$ cat config.mk
export PLATFORM = asap7
export DESIGN_NAME = sram_port_arbiter_flat
export DESIGN_NICKNAME = d
export VERILOG_FILES = /design/src/rtl/sram_arb_pkg.sv /design/src/rtl/sram_port_arbiter_if.sv /design/src/rtl/rd_tag_pipe.sv /design/src/rtl/sram_port_arbiter.sv /design/src/flat_wrapper.sv
export SDC_FILE = /design/constraint.sdc
export NUM_CORES = 1
export LEC_CHECK = 0
export ABC_AREA = 1
export CAP_MARGIN = 20
export CORE_MARGIN = 3
export CORE_UTILIZATION = 45
export CORNER = WC
export CTS_CLUSTER_SIZE = 14
export DETAILED_ROUTE_END_ITERATION = 8
export DONT_BUFFER_PORTS = 1
export MAX_ROUTING_LAYER = M5
export SKIP_CTS_REPAIR_TIMING = 1
export SLEW_MARGIN = 20
export SYNTH_ARGS = -nofsm -noshare
export SYNTH_HDL_FRONTEND = slang
export SYNTH_HIERARCHICAL = 1
export SYNTH_MINIMUM_KEEP_SIZE = 0
export SYNTH_SLANG_ARGS = --single-unit
$ cat constraint.sdc
# times in ps, capacitances in fF
create_clock -name clk -period 1070 [get_ports clk]
set_input_delay 214 -clock clk [delete_from_list [all_inputs] [get_ports clk]]
set_output_delay 214 -clock clk [all_outputs]
set_load 2 [all_outputs]
$ cat src/rtl/sram_arb_pkg.sv
// Shared types and constants for the two-port SRAM arbiter.
//   owner_t  : ownership state of the arbiter (lock tracking)
//   rd_tag_t : {valid, port} tag carried alongside an outstanding read
package sram_arb_pkg;

  typedef enum logic [1:0] {
    FREE  = 2'd0,
    OWN_A = 2'd1,
    OWN_B = 2'd2
  } owner_t;

  localparam logic PORT_A = 1'b0;
  localparam logic PORT_B = 1'b1;

  // Deepest read latency the tag pipe is expected to cover.
  localparam int unsigned RD_LATENCY_MAX = 4;

  typedef struct packed {
    logic valid;
    logic port;
  } rd_tag_t;

endpackage

$ cat src/rtl/sram_port_arbiter_if.sv
// Requester-side bus of the SRAM port arbiter: both ports' request/response
// signals plus the shared busy flag.
//   master : requester side (drives req/we/lock/addr/wdata, sees gnt/rvalid/rdata/busy)
//   slave  : arbiter side
interface sram_port_arbiter_if #(
  parameter int unsigned DATA_WIDTH = 8,
  parameter int unsigned ADDR_WIDTH = 8
);

  logic                  req_a;
  logic                  we_a;
  logic                  lock_a;
  logic [ADDR_WIDTH-1:0] addr_a;
  logic [DATA_WIDTH-1:0] wdata_a;
  logic                  gnt_a;
  logic                  rvalid_a;
  logic [DATA_WIDTH-1:0] rdata_a;

  logic                  req_b;
  logic                  we_b;
  logic                  lock_b;
  logic [ADDR_WIDTH-1:0] addr_b;
  logic [DATA_WIDTH-1:0] wdata_b;
  logic                  gnt_b;
  logic                  rvalid_b;
  logic [DATA_WIDTH-1:0] rdata_b;

  logic                  busy;

  modport master (
    output req_a, we_a, lock_a, addr_a, wdata_a,
    output req_b, we_b, lock_b, addr_b, wdata_b,
    input  gnt_a, rvalid_a, rdata_a,
    input  gnt_b, rvalid_b, rdata_b,
    input  busy
  );

  modport slave (
    input  req_a, we_a, lock_a, addr_a, wdata_a,
    input  req_b, we_b, lock_b, addr_b, wdata_b,
    output gnt_a, rvalid_a, rdata_a,
    output gnt_b, rvalid_b, rdata_b,
    output busy
  );

endinterface

$ cat src/rtl/rd_tag_pipe.sv
// Shift register of {valid, port} tags that tracks outstanding reads so the
// response strobe reaches the port that issued the read.
//   clk, resetn : clock, asynchronous active-low reset (clears every stage)
//   tag_in      : tag entering stage 0
//   tag_out     : tag leaving the last stage
//   any_valid   : some stage holds a valid tag
module rd_tag_pipe
  import sram_arb_pkg::*;
#(
  parameter int unsigned DEPTH = 2
) (
  input  logic    clk,
  input  logic    resetn,
  input  rd_tag_t tag_in,
  output rd_tag_t tag_out,
  output logic    any_valid
);

  rd_tag_t stage_q [DEPTH];

  always_ff @(posedge clk or negedge resetn) begin
    if (!resetn) begin
      for (int unsigned i = 0; i < DEPTH; i++) begin
        stage_q[i] <= '0;
      end
    end else begin
      stage_q[0] <= tag_in;
      for (int unsigned i = 1; i < DEPTH; i++) begin
        stage_q[i] <= stage_q[i-1];
      end
    end
  end

  always_comb begin
    any_valid = 1'b0;
    for (int unsigned i = 0; i < DEPTH; i++) begin
      any_valid = any_valid | stage_q[i].valid;
    end
  end

  assign tag_out = stage_q[DEPTH-1];

endmodule

$ cat src/rtl/sram_port_arbiter.sv
// Shares one single-port SRAM macro between a loader/write port (A) and a
// read port (B). Round-robin grant with optional per-port lock, registered
// SRAM controls, and read data returned to the issuing port RD_LATENCY
// cycles after the handshake edge (legal RD_LATENCY: 1..RD_LATENCY_MAX).
//   clk, resetn        : clock, asynchronous active-low reset
//   bus (slave)        : requester handshake, responses and busy
//   csb0, web0         : SRAM select / write enable, active low, registered
//   addr0, din0        : SRAM address / write data, registered
//   dout0              : SRAM read data
module sram_port_arbiter
  import sram_arb_pkg::*;
#(
  parameter int unsigned DATA_WIDTH = 8,
  parameter int unsigned ADDR_WIDTH = 8,
  parameter int unsigned RD_LATENCY = 2
) (
  input  logic                  clk,
  input  logic                  resetn,
  sram_port_arbiter_if.slave    bus,
  output logic                  csb0,
  output logic                  web0,
  output logic [ADDR_WIDTH-1:0] addr0,
  output logic [DATA_WIDTH-1:0] din0,
  input  logic [DATA_WIDTH-1:0] dout0
);

  owner_t owner_q, owner_d;
  logic   last_q, last_d;   // port granted most recently (rr pointer)
  logic   port_q;           // port of the access currently on the SRAM pins

  logic                  want_a, want_b;
  logic                  gnt_a, gnt_b;
  logic                  hs;
  logic                  sel_port;
  logic                  sel_we;
  logic                  sel_lock;
  logic [ADDR_WIDTH-1:0] sel_addr;
  logic [DATA_WIDTH-1:0] sel_wdata;

  rd_tag_t tag_in, tag_out;
  logic    any_valid;

  // Grant. Gating with resetn keeps both grants low while reset is held.
  always_comb begin
    want_a = resetn & bus.req_a & (owner_q != OWN_B);
    want_b = resetn & bus.req_b & (owner_q != OWN_A);
    gnt_a  = 1'b0;
    gnt_b  = 1'b0;
    if (want_a && want_b) begin
      if (last_q == PORT_A) begin
        gnt_b = 1'b1;
      end else begin
        gnt_a = 1'b1;
      end
    end else begin
      gnt_a = want_a;
      gnt_b = want_b;
    end
  end

  assign bus.gnt_a = gnt_a;
  assign bus.gnt_b = gnt_b;

  // A grant implies a request, so a grant is a handshake.
  assign hs = gnt_a | gnt_b;

  always_comb begin
    sel_port  = PORT_A;
    sel_we    = bus.we_a;
    sel_lock  = bus.lock_a;
    sel_addr  = bus.addr_a;
    sel_wdata = bus.wdata_a;
    if (gnt_b) begin
      sel_port  = PORT_B;
      sel_we    = bus.we_b;
      sel_lock  = bus.lock_b;
      sel_addr  = bus.addr_b;
      sel_wdata = bus.wdata_b;
    end
  end

  // Owner FSM. A locked handshake by the owner implies lock=1, so release
  // (lock=0) and re-lock can never both hold; the owner simply stays.
  always_comb begin
    owner_d = owner_q;
    last_d  = hs ? sel_port : last_q;
    case (owner_q)
      FREE: begin
        if (hs && sel_lock) begin
          owner_d = gnt_b ? OWN_B : OWN_A;
        end
      end
      OWN_A: begin
        if (!bus.lock_a) begin
          owner_d = FREE;
        end
      end
      OWN_B: begin
        if (!bus.lock_b) begin
          owner_d = FREE;
        end
      end
      default: owner_d = FREE;
    endcase
  end

  always_ff @(posedge clk or negedge resetn) begin
    if (!resetn) begin
      owner_q <= FREE;
      last_q  <= PORT_A;
      port_q  <= PORT_A;
      csb0    <= 1'b1;
      web0    <= 1'b1;
      addr0   <= '0;
      din0    <= '0;
    end else begin
      owner_q <= owner_d;
      last_q  <= last_d;
      if (hs) begin
        csb0   <= 1'b0;
        web0   <= ~sel_we;
        addr0  <= sel_addr;
        din0   <= sel_wdata;
        port_q <= sel_port;
      end else begin
        csb0 <= 1'b1;
        web0 <= 1'b1;
      end
    end
  end

  // The tag enters the pipe from the registered issue stage, so with a pipe
  // of depth RD_LATENCY the strobe lands RD_LATENCY cycles after the
  // handshake edge. Writes push valid=0.
  always_comb begin
    tag_in.valid = ~csb0 & web0;
    tag_in.port  = port_q;
  end

  rd_tag_pipe #(
    .DEPTH(RD_LATENCY)
  ) u_rd_tag_pipe (
    .clk      (clk),
    .resetn   (resetn),
    .tag_in   (tag_in),
    .tag_out  (tag_out),
    .any_valid(any_valid)
  );

  assign bus.rvalid_a = tag_out.valid & (tag_out.port == PORT_A);
  assign bus.rvalid_b = tag_out.valid & (tag_out.port == PORT_B);
  assign bus.rdata_a  = dout0;
  assign bus.rdata_b  = dout0;
  assign bus.busy     = ~csb0 | any_valid;

endmodule

$ cat src/flat_wrapper.sv
// flat-port wrapper written by rule: the top's interface ports become plain ports
module sram_port_arbiter_flat import sram_arb_pkg::*;
#(
  parameter int unsigned DATA_WIDTH = 8,
  parameter int unsigned ADDR_WIDTH = 8,
  parameter int unsigned RD_LATENCY = 2
)
  (clk, resetn, csb0, web0, addr0, din0, dout0, bus_req_a, bus_we_a, bus_lock_a, bus_addr_a, bus_wdata_a, bus_req_b, bus_we_b, bus_lock_b, bus_addr_b, bus_wdata_b, bus_gnt_a, bus_rvalid_a, bus_rdata_a, bus_gnt_b, bus_rvalid_b, bus_rdata_b, bus_busy);
  sram_port_arbiter_if #(.DATA_WIDTH(DATA_WIDTH), .ADDR_WIDTH(ADDR_WIDTH)) bus_i ();
  input  logic clk;
  input  logic resetn;
  output logic csb0;
  output logic web0;
  output logic [ADDR_WIDTH-1:0] addr0;
  output logic [DATA_WIDTH-1:0] din0;
  input  logic [DATA_WIDTH-1:0] dout0;
  input wire logic [$bits(bus_i.req_a)-1:0] bus_req_a;
  input wire logic [$bits(bus_i.we_a)-1:0] bus_we_a;
  input wire logic [$bits(bus_i.lock_a)-1:0] bus_lock_a;
  input wire logic [$bits(bus_i.addr_a)-1:0] bus_addr_a;
  input wire logic [$bits(bus_i.wdata_a)-1:0] bus_wdata_a;
  input wire logic [$bits(bus_i.req_b)-1:0] bus_req_b;
  input wire logic [$bits(bus_i.we_b)-1:0] bus_we_b;
  input wire logic [$bits(bus_i.lock_b)-1:0] bus_lock_b;
  input wire logic [$bits(bus_i.addr_b)-1:0] bus_addr_b;
  input wire logic [$bits(bus_i.wdata_b)-1:0] bus_wdata_b;
  output wire logic [$bits(bus_i.gnt_a)-1:0] bus_gnt_a;
  output wire logic [$bits(bus_i.rvalid_a)-1:0] bus_rvalid_a;
  output wire logic [$bits(bus_i.rdata_a)-1:0] bus_rdata_a;
  output wire logic [$bits(bus_i.gnt_b)-1:0] bus_gnt_b;
  output wire logic [$bits(bus_i.rvalid_b)-1:0] bus_rvalid_b;
  output wire logic [$bits(bus_i.rdata_b)-1:0] bus_rdata_b;
  output wire logic [$bits(bus_i.busy)-1:0] bus_busy;
  assign bus_i.req_a = bus_req_a;
  assign bus_i.we_a = bus_we_a;
  assign bus_i.lock_a = bus_lock_a;
  assign bus_i.addr_a = bus_addr_a;
  assign bus_i.wdata_a = bus_wdata_a;
  assign bus_i.req_b = bus_req_b;
  assign bus_i.we_b = bus_we_b;
  assign bus_i.lock_b = bus_lock_b;
  assign bus_i.addr_b = bus_addr_b;
  assign bus_i.wdata_b = bus_wdata_b;
  assign bus_gnt_a = bus_i.gnt_a;
  assign bus_rvalid_a = bus_i.rvalid_a;
  assign bus_rdata_a = bus_i.rdata_a;
  assign bus_gnt_b = bus_i.gnt_b;
  assign bus_rvalid_b = bus_i.rvalid_b;
  assign bus_rdata_b = bus_i.rdata_b;
  assign bus_busy = bus_i.busy;
  sram_port_arbiter #(.DATA_WIDTH(DATA_WIDTH), .ADDR_WIDTH(ADDR_WIDTH), .RD_LATENCY(RD_LATENCY)) u_core (.clk(clk), .resetn(resetn), .bus(bus_i), .csb0(csb0), .web0(web0), .addr0(addr0), .din0(din0), .dout0(dout0));
endmodule
==> results.yml, run 1 <==
run_status:
  outcome: "completed"
die:
  core_um2: 44.8
  top_level_ports: 87
  die_w_um: 13.0
  dieArea_um2: 168
  placementRows: 24
  die_height_um: 13.0
  start_util_pct: 48.8
detailed_routing:
  dr_total_vias: 1238
  firstDrtPassIters: 3
  wl_per_cell_um: 2.33
  wl_m2_um: 141
  ant_nets: 0
  wl_m4_um: 85
  wl_um: 488
  wl_m3_um: 177
  drt_iter0_drc: 23
  viasPerCell: 5.92
  drc_errors: 0
place:
  io_buffers: 0
  hpwl_um: 414
  placed_area_um2: 22.4
  post-place-ws_ps: 374
  gp_congestion: 0.551
critical_path:
  cp-start-kind: "input pin"
  critPathMaxFanout: 27
  cp-end-kind: "primary output"
  cp.arrival_ps: 484
  cp-startpoint: "resetn"
  r2r_end: "u_core/din0[7]"
  worst-setup-path-type: "input pin to primary output"
  worstRegToRegCells: 8
  cp.required_ps: 856
  reg2reg_slack_ps: 474
  r2r-start: "u_core/owner_q[0]"
timing:
  final.period_utilization_pct: 65.3
  fin_ws_ps: 372
  worstMarginPinSlew_ps: 201
  hold_violations: 0
  period_needed_ps: 698
  fin_setup_tns_ps: 0
  fmax_mhz: 1430
  drv_slew: 0
  slew_headroom_pct: 37.2
  rsz0062_at_grt: "no"
  finalSetupViolCount: 0
  skew_ps: 8.02
yosys:
  synthCells: 155
  ys_types: 19
  ys_seq_area_share_pct: 43.3
  syn_area_um2: 21.9
  avgSynthCellArea_um2: 0.141
  synth_seq_cells: 25
  synth_top_cells_by_count: "DFFASRHQNx1 (25), INVx1 (25), NAND2x1 (21)"
  ys_async_sr_fraction_pct: 100
  synthTopCellsByArea: "DFFASRHQNx1 (43%), NAND2x2 (13%), AOI22x1 (11%)"
  synth_top_area_cell: "DFFASRHQNx1"
  synth_top_area_share_pct: 43.3
  ys_warn_count: 34
  ys.flop_type: "DFFASRHQNx1"
layout:
  nets: 210
  synthToLayoutAreaGrowth_pct: 4.33
  final_area_um2: 22.8
  drive_gt1_share_pct: 21.1
  diodes: 0
global_route:
  grt-ovfl-total: 0
  grt_pass1_wl_um: 711
  grt_use_total_pct: 4.53
  grt_pass1_vias: 1244
  grt_max_degree: 28
power:
  power_density_nw_per_um2: 3640
  vdd_ir_drop_max_mv: 0.763
  p_leak_nw: 165
clock_tree:
  cts_max_path_buffers: 2
  cts.root.buffer_cell: "BUFx2"
  cts_buffers: 3
  cts_sinks: 25
  htree_levels: 1
  clock_latency_ps: 74
  cts_tree: "built"
  path_clk_slew_ps: 67
min_path:
  hold_start: "u_core/u_rd_tag_pipe/stage_q[2]"
  holdPathEnd: "u_core/u_rd_tag_pipe/tag_out[0]"
  holdPathStages: 1
  worstHoldPathType: "flop to flop"
run:
  cap_violations: 0
## final cells by class
cell class	count	area [µm²]
Fill cell	245	22.0
Sequential cell	25	9.48
Multi-Input combinational cell	76	8.97
Tap cell	48	1.40
Inverter	30	1.39
Tie cell	25	1.09
Clock buffer	4	0.423
Timing Repair Buffer	1	0.0729
## metal layers
metal | up-vias | part of all wire [%] | global-route usage, %
M1 | 439 | - | -
M2 | 632 | 29 | 5.87
M3 | 105 | 36 | 5.34
M4 | 62 | 17 | 3.24
M5 | 0 | 17 | 3.22
M6 | 0 | 0 | -
M7 | - | 0 | -
## cells in the final DEF (no fill, tap or decap), drive strengths merged
cell,instances
OR2,1
AND2,3
AOI22,17
DFFASRHQN,25
NOR2,7
OAI21,2
BUF,5
NAND3,1
NAND2,40
AOI21,1
TIEHI,25
AO21,4
INV,30
## worst max-delay path: stages
cell     delay, ps
AND2x2          37
NAND2x2         27
OAI21x1         36
INVx2           99
NOR2x2          55
## power by group
part / internal, mW / switching (mW) / total, mW
combinational: 0.0118 / 0.0248 / 0.0368
clock: 0.00535 / 0.00645 / 0.0118
sequential: 0.0310 / 0.00341 / 0.0345
## registers in the layout, indices dropped and copies added (netlist names)
signal and cells:
u_core/csb0 1, u_core/addr0 8, u_core/u_rd_tag_pipe/tag_out 2, u_core/u_rd_tag_pipe/stage_q 2, u_core/port_q 1, u_core/owner_q 2
u_core/din0 8, u_core/web0 1
## per-stage QoR
stage | util, % | total power [mW] | cells | hold WS (ps)
5_1_grt | 50.9 | 0.0868 | 209 | 68.0
2_1_floorplan | - | 0.0712 | 178 | 67.2
6_report | 50.9 | 0.0830 | 209 | 65.4
3_5_place_dp | 50.0 | 0.0727 | 205 | 68.4
3_3_place_gp | 50.0 | 0.0722 | 205 | 67.5
4_1_cts | 50.9 | 0.0841 | 209 | 66.1
## worst max-delay path by stage
stage                      to  slack (ps)  depth (start not counted)
floorplan           bus_gnt_a         422                          6
global placement    bus_gnt_a         381                          5
detailed placement  bus_gnt_a         374                          5
CTS                 bus_gnt_a         374                          5
global route        bus_gnt_a         354                          6
finish              bus_gnt_a         372                          5
## cells by family after synthesis
logic type | synth area share, %
other | 0.400
AND/OR/NAND/NOR | 26.5
flip-flops | 43.3
buffers and inverters | 15.3
AO/OA/AOI/OAI | 14.5
Note: power is estimated with default switching activity, not from simulation.
==> run 2: changes to the inputs <==
- ABC_AREA: 1 -> 0
- clock period: 1070 -> 620 ps (I/O delays scaled with it)
==> run 2 against run 1 <==
Power increased by 4.6%. Combinational power down 27%. Clock power rose by 35%. Worst setup slack got worse by 260 ps. Cell count fell by 11%.
==> results.yml, run 2 <==
run_status:
  outcome: "completed"
yosys:
  ys_warn_count: 34
  ys.flop_type: "DFFASRHQNx1"
  synth.most_common_cell: "DFFASRHQNx1"
  ys_types: 23
  synthXorXnorAreaFrac_pct: 0
  synthTopCellsByArea: "DFFASRHQNx1 (47%), AO221x2 (13%), BUFx2 (7.7%)"
  synth_seq_cells: 25
  synth_top_cells_by_count: "DFFASRHQNx1 (25), INVx1 (24), BUFx2 (21)"
  syn_area_um2: 20.0
  synth_top_area_share_pct: 47.4
  avgSynthCellArea_um2: 0.145
  synth_top_area_cell: "DFFASRHQNx1"
  synthSimpleGateAreaFrac_pct: 13.0
  synth_compound_area_share_pct: 19.3
  synthAdderAreaFrac_pct: 0.656
  synthCells: 138
  synth_comb_area_leader: "buffers and inverters"
  ys_seq_area_share_pct: 47.4
  ys_async_sr_fraction_pct: 100
critical_path:
  cpMaxStageDelayCell: "DFFASRHQNx1"
  critPathMaxFanout: 17
  cp.arrival_ps: 383
  cp-end-kind: "primary output"
  crit_chain: "INVx2 > MAJx2 > AND2x2"
  worst-setup-path-type: "flop to primary output"
  cp-start-kind: "flop"
  cp.required_ps: 496
  critPathMaxStageDelay_ps: 126
clock_tree:
  cts_tree: "built"
  clock_latency_ps: 72
  cts.root.buffer_cell: "BUFx2"
  cts_max_path_buffers: 2
  cts_sinks: 25
  cts_buffers: 3
  path_clk_slew_ps: 62
  htree_levels: 1
power:
  power_density_nw_per_um2: 4280
  p_leak_nw: 153
  vdd_ir_drop_max_mv: 1.18
layout:
  drive_gt1_share_pct: 28.4
  reg.largest.list: "u_core/addr0 x8, u_core/din0 x8"
  synthToLayoutAreaGrowth_pct: 1.46
  final_cell_mix: "DFFASRHQNx1 (25), TIEHIx1 (25), INVx1 (24)"
  nets: 190
  diodes: 0
min_path:
  worstHoldPathType: "input pin to async pin"
run:
  cap_violations: 0
detailed_routing:
  wl_per_cell_um: 2.79
  drt_iter0_drc: 43
  viasPerCell: 6.91
  ant_nets: 0
  dr_total_vias: 1292
  wl_um: 522
  firstDrtPassIters: 4
  drc_errors: 0
timing:
  fin_setup_tns_ps: 0
  drv_slew: 0
  rsz0062_at_grt: "no"
  skew_ps: 6.20
  finalSetupViolCount: 0
  worstMarginPinSlew_ps: 175
  slew_headroom_pct: 45.4
  hold_violations: 0
  fmax_mhz: 1970
  period_needed_ps: 507
  whs_ps: 5.64
  final.period_utilization_pct: 81.7
global_route:
  grt.busiest_layer: "M2"
  use_m2_pct: 7.12
  grt_use_total_pct: 4.88
  grtUsagem3_pct: 5.94
  grt_pass1_vias: 1134
  grt-ovfl-total: 0
  grt_util_m4_pct: 3.05
  grt_max_degree: 31
  grt_pass1_wl_um: 734
place:
  gp_congestion: 0.607
  io_buffers: 0
  hpwl_um: 421
die:
  start_util_pct: 48.9
  core_um2: 40.9
  die_height_um: 12.7
  placementRows: 23
  die_w_um: 12.7
  top_level_ports: 87
  dieArea_um2: 160
[run 2: cell count changes after synthesis, moves of 2 or more]
cell	previous run	this run
NOR2x1	6	0
AOI22x1	17	2
OA211x2	0	3
NAND2x1	21	2
AO221x2	0	16
AND2x2	3	5
BUFx2	18	21
NAND2x2	19	1
AND3x1	0	17
[run 2: final timing paths]
check                                                  endpoint                       startpoint  depth (start not counted)  slack, ps
max in group asynchronous                       u_core/addr0[6]                           resetn                          1        555
min in group clk                                    u_core/web0                         bus_we_b                          1         27
worst max register to register                   u_core/din0[6]                u_core/owner_q[1]                          4        197
worst max-delay path                                  bus_gnt_a                u_core/owner_q[0]                          3        113
worst min-delay path            u_core/u_rd_tag_pipe/tag_out[1]                           resetn                          0          6
worst min register to register  u_core/u_rd_tag_pipe/tag_out[0]  u_core/u_rd_tag_pipe/stage_q[2]                          1         65
[run 2: critical path: cells and delay by family, from the launching register on]
| kind | cells | cell delay [ps] |
|---|---|---|
| flip-flops | 1 | 126 |
| adder cells (fa/ha/maj) | 1 | 84 |
| AND/OR/NAND/NOR | 1 | 58 |
| buffers and inverters | 1 | 41 |
[run 2: power breakdown]
part / switching (mW) / internal, mW / leakage (nW)
sequential: 0.00333 / 0.0408 / 59.1
combinational: 0.0160 / 0.0107 / 90.0
clock: 0.0108 / 0.00514 / 3.77
[run 2: through the flow]
step / setup WS [ps] / total power [mW] / instances / cell area, µm² / util (%)
after floorplan: 205 / 0.0736 / 161 / 21.0 / -
after detailed placement: 203 / 0.0721 / 181 / 19.8 / 48.5
after global placement: 213 / 0.0717 / 181 / 19.8 / 48.5
after global routing: 98.3 / 0.0906 / 187 / 20.3 / 49.6
after CTS: 109 / 0.0873 / 185 / 20.1 / 49.2
final: 113 / 0.0869 / 187 / 20.3 / 49.6
[run 2: per-layer routing]
metal  vias up  routed length (µm)
M7           -                   0
M6           0                   0
M5           0                  62
M4          43                  95
M3         131                 191
M2         695                 173
M1         423                   -
[run 2: cell families after synthesis]
group	after synthesis
DFF	25
AOI/OAI and AO/OA	27
and+or+nand+nor	28
other	2
adders and majority gates	1
buffers and inverters	55
[run 2: area by class of cell]
cell class	instances	area, µm²
tie	25	1.09
fill	225	20.6
multi-input combinational	56	6.58
sequential	25	9.48
clock buffer	4	0.292
inverter	29	1.36
tap	46	1.34
timing repair buffer	2	0.146
==> run 3: changes to the inputs <==
- clock period: 620 -> 510 ps (I/O delays scaled with it)
==> run 3 against run 2 <==
Combinational power grew 24%. Sequential cell count did not move. Worst hold slack gained 8.1 ps. Die area unchanged. Clock power up 54%.
==> results.yml, run 3 (synthesized netlist as in run 2, its figures left out) <==
detailed_routing:
  topRoutingLayerUsed: "M5"
  drt_iter0_drc: 60
  wl_m4_um: 93
  wl_um: 512
  wl_m3_um: 170
  ant_nets: 0
  drc_errors: 0
  firstDrtPassIters: 4
  wl_m2_um: 178
  wl_per_cell_um: 2.72
  viasPerCell: 6.74
  dr_total_vias: 1268
place:
  placed_area_um2: 19.8
  gp_congestion: 0.593
  io_buffers: 0
  hpwl_um: 414
  dpl.cell_count: 181
  post-place-ws_ps: 99.6
timing:
  fin_ws_ps: 26.2
  final.period_utilization_pct: 94.9
  period_needed_ps: 484
  fmax_mhz: 2070
  rsz0062_at_grt: "no"
  drv_slew: 0
  hold_violations: 0
  fin_setup_tns_ps: 0
  finalSetupViolCount: 0
  skew_ps: 8.13
  whs_ps: 13.7
  worstMarginPinSlew_ps: 179
  slew_headroom_pct: 44.2
layout:
  drive_gt1_share_pct: 28.9
  synthToLayoutAreaGrowth_pct: 2.48
  diodes: 0
  final_cell_mix: "DFFASRHQNx1 (25), TIEHIx1 (25), INVx1 (24)"
  final_cells: 188
  reg.largest.list: "u_core/addr0 x8, u_core/din0 x8"
  nets: 191
  final_area_um2: 20.5
  utilization_pct: 50.1
critical_path:
  worst-setup-path-type: "flop to primary output"
  cp-end-kind: "primary output"
  cp.required_ps: 408
  cp.arrival_ps: 382
  reg2reg_slack_ps: 85
  cp-start-kind: "flop"
  critPathMaxFanout: 17
  r2r_end: "u_core/addr0[5]"
  r2r-start: "u_core/owner_q[1]"
  worstRegToRegCells: 4
power:
  total_power_uw: 111
  swShare_pct: 33.4
  power_density_nw_per_um2: 5430
  pwr-share-clk_pct: 22.0
  p_leak_nw: 157
  vdd_ir_drop_max_mv: 1.58
  p_int_uw: 73.9
  power.switching_uw: 37.2
  p_comb_share_pct: 29.8
  seqPwrFrac_pct: 48.2
global_route:
  grt_pass1_vias: 1110
  grt_pass1_wl_um: 726
  grt_max_degree: 31
  grt-ovfl-total: 0
  grt_use_total_pct: 4.84
min_path:
  worstHoldPathType: "input pin to flop"
  holdPathStages: 1
  hold_start: "bus_lock_a"
  holdPathEnd: "u_core/owner_q[0]"
die:
  core_um2: 40.9
  start_util_pct: 48.9
  die_height_um: 12.7
  dieArea_um2: 160
  die_w_um: 12.7
  top_level_ports: 87
  placementRows: 23
run:
  cap_violations: 0
clock_tree:
  htree_levels: 1
  cts.root.buffer_cell: "BUFx2"
  cts_buffers: 3
  path_clk_slew_ps: 65
  clock_latency_ps: 74
  cts_sinks: 25
  cts_max_path_buffers: 2
  cts_tree: "built"
run_status:
  outcome: "completed"
## run 3: worst max path at each step
| stage | start | to | slack (ps) | depth (start not counted) |
|---|---|---|---|---|
| after floorplan | u_core/owner_q[0] | bus_gnt_a | 117 | 4 |
| after detailed placement | u_core/owner_q[1] | u_core/addr0[5] | 100 | 4 |
| after CTS | u_core/owner_q[0] | bus_gnt_a | 20 | 3 |
| final | u_core/owner_q[0] | bus_gnt_a | 26 | 3 |
| after global routing | u_core/owner_q[0] | bus_gnt_a | 7 | 3 |
| after global placement | u_core/owner_q[1] | u_core/addr0[0] | 104 | 4 |
## run 3: area by class of cell
class | instances | area (µm²)
Timing Repair Buffer | 3 | 0.219
Tie cell | 25 | 1.09
Fill cell | 227 | 20.4
Sequential cell | 25 | 9.48
Tap cell | 46 | 1.34
Clock buffer | 4 | 0.423
Multi-Input combinational cell | 56 | 6.58
Inverter | 29 | 1.36
## run 3: power groups by stage
| stage | combinational [mW] | sequential, mW | clock [mW] |
|---|---|---|---|
| 2_1_floorplan | 0.0353 | 0.0541 | 0 |
| 3_3_place_gp | 0.0324 | 0.0549 | 0 |
| 3_5_place_dp | 0.0326 | 0.0549 | 0 |
| 4_1_cts | 0.0327 | 0.0537 | 0.0250 |
| 5_1_grt | 0.0359 | 0.0542 | 0.0262 |
| 6_report | 0.0332 | 0.0537 | 0.0245 |
## run 3: critical path, stage by stage, from the launching register on
cell and delay (ps):
DFFASRHQNx1 126, INVx2 40, MAJx2 83, AND2x2 58
## run 3: metal layers
| metal | up-vias | track usage (%) |
|---|---|---|
| M1 | 425 | - |
| M2 | 671 | 7.03 |
| M3 | 117 | 5.27 |
| M4 | 55 | 3.59 |
| M5 | 0 | 2.98 |
| M6 | 0 | - |
| M7 | - | - |
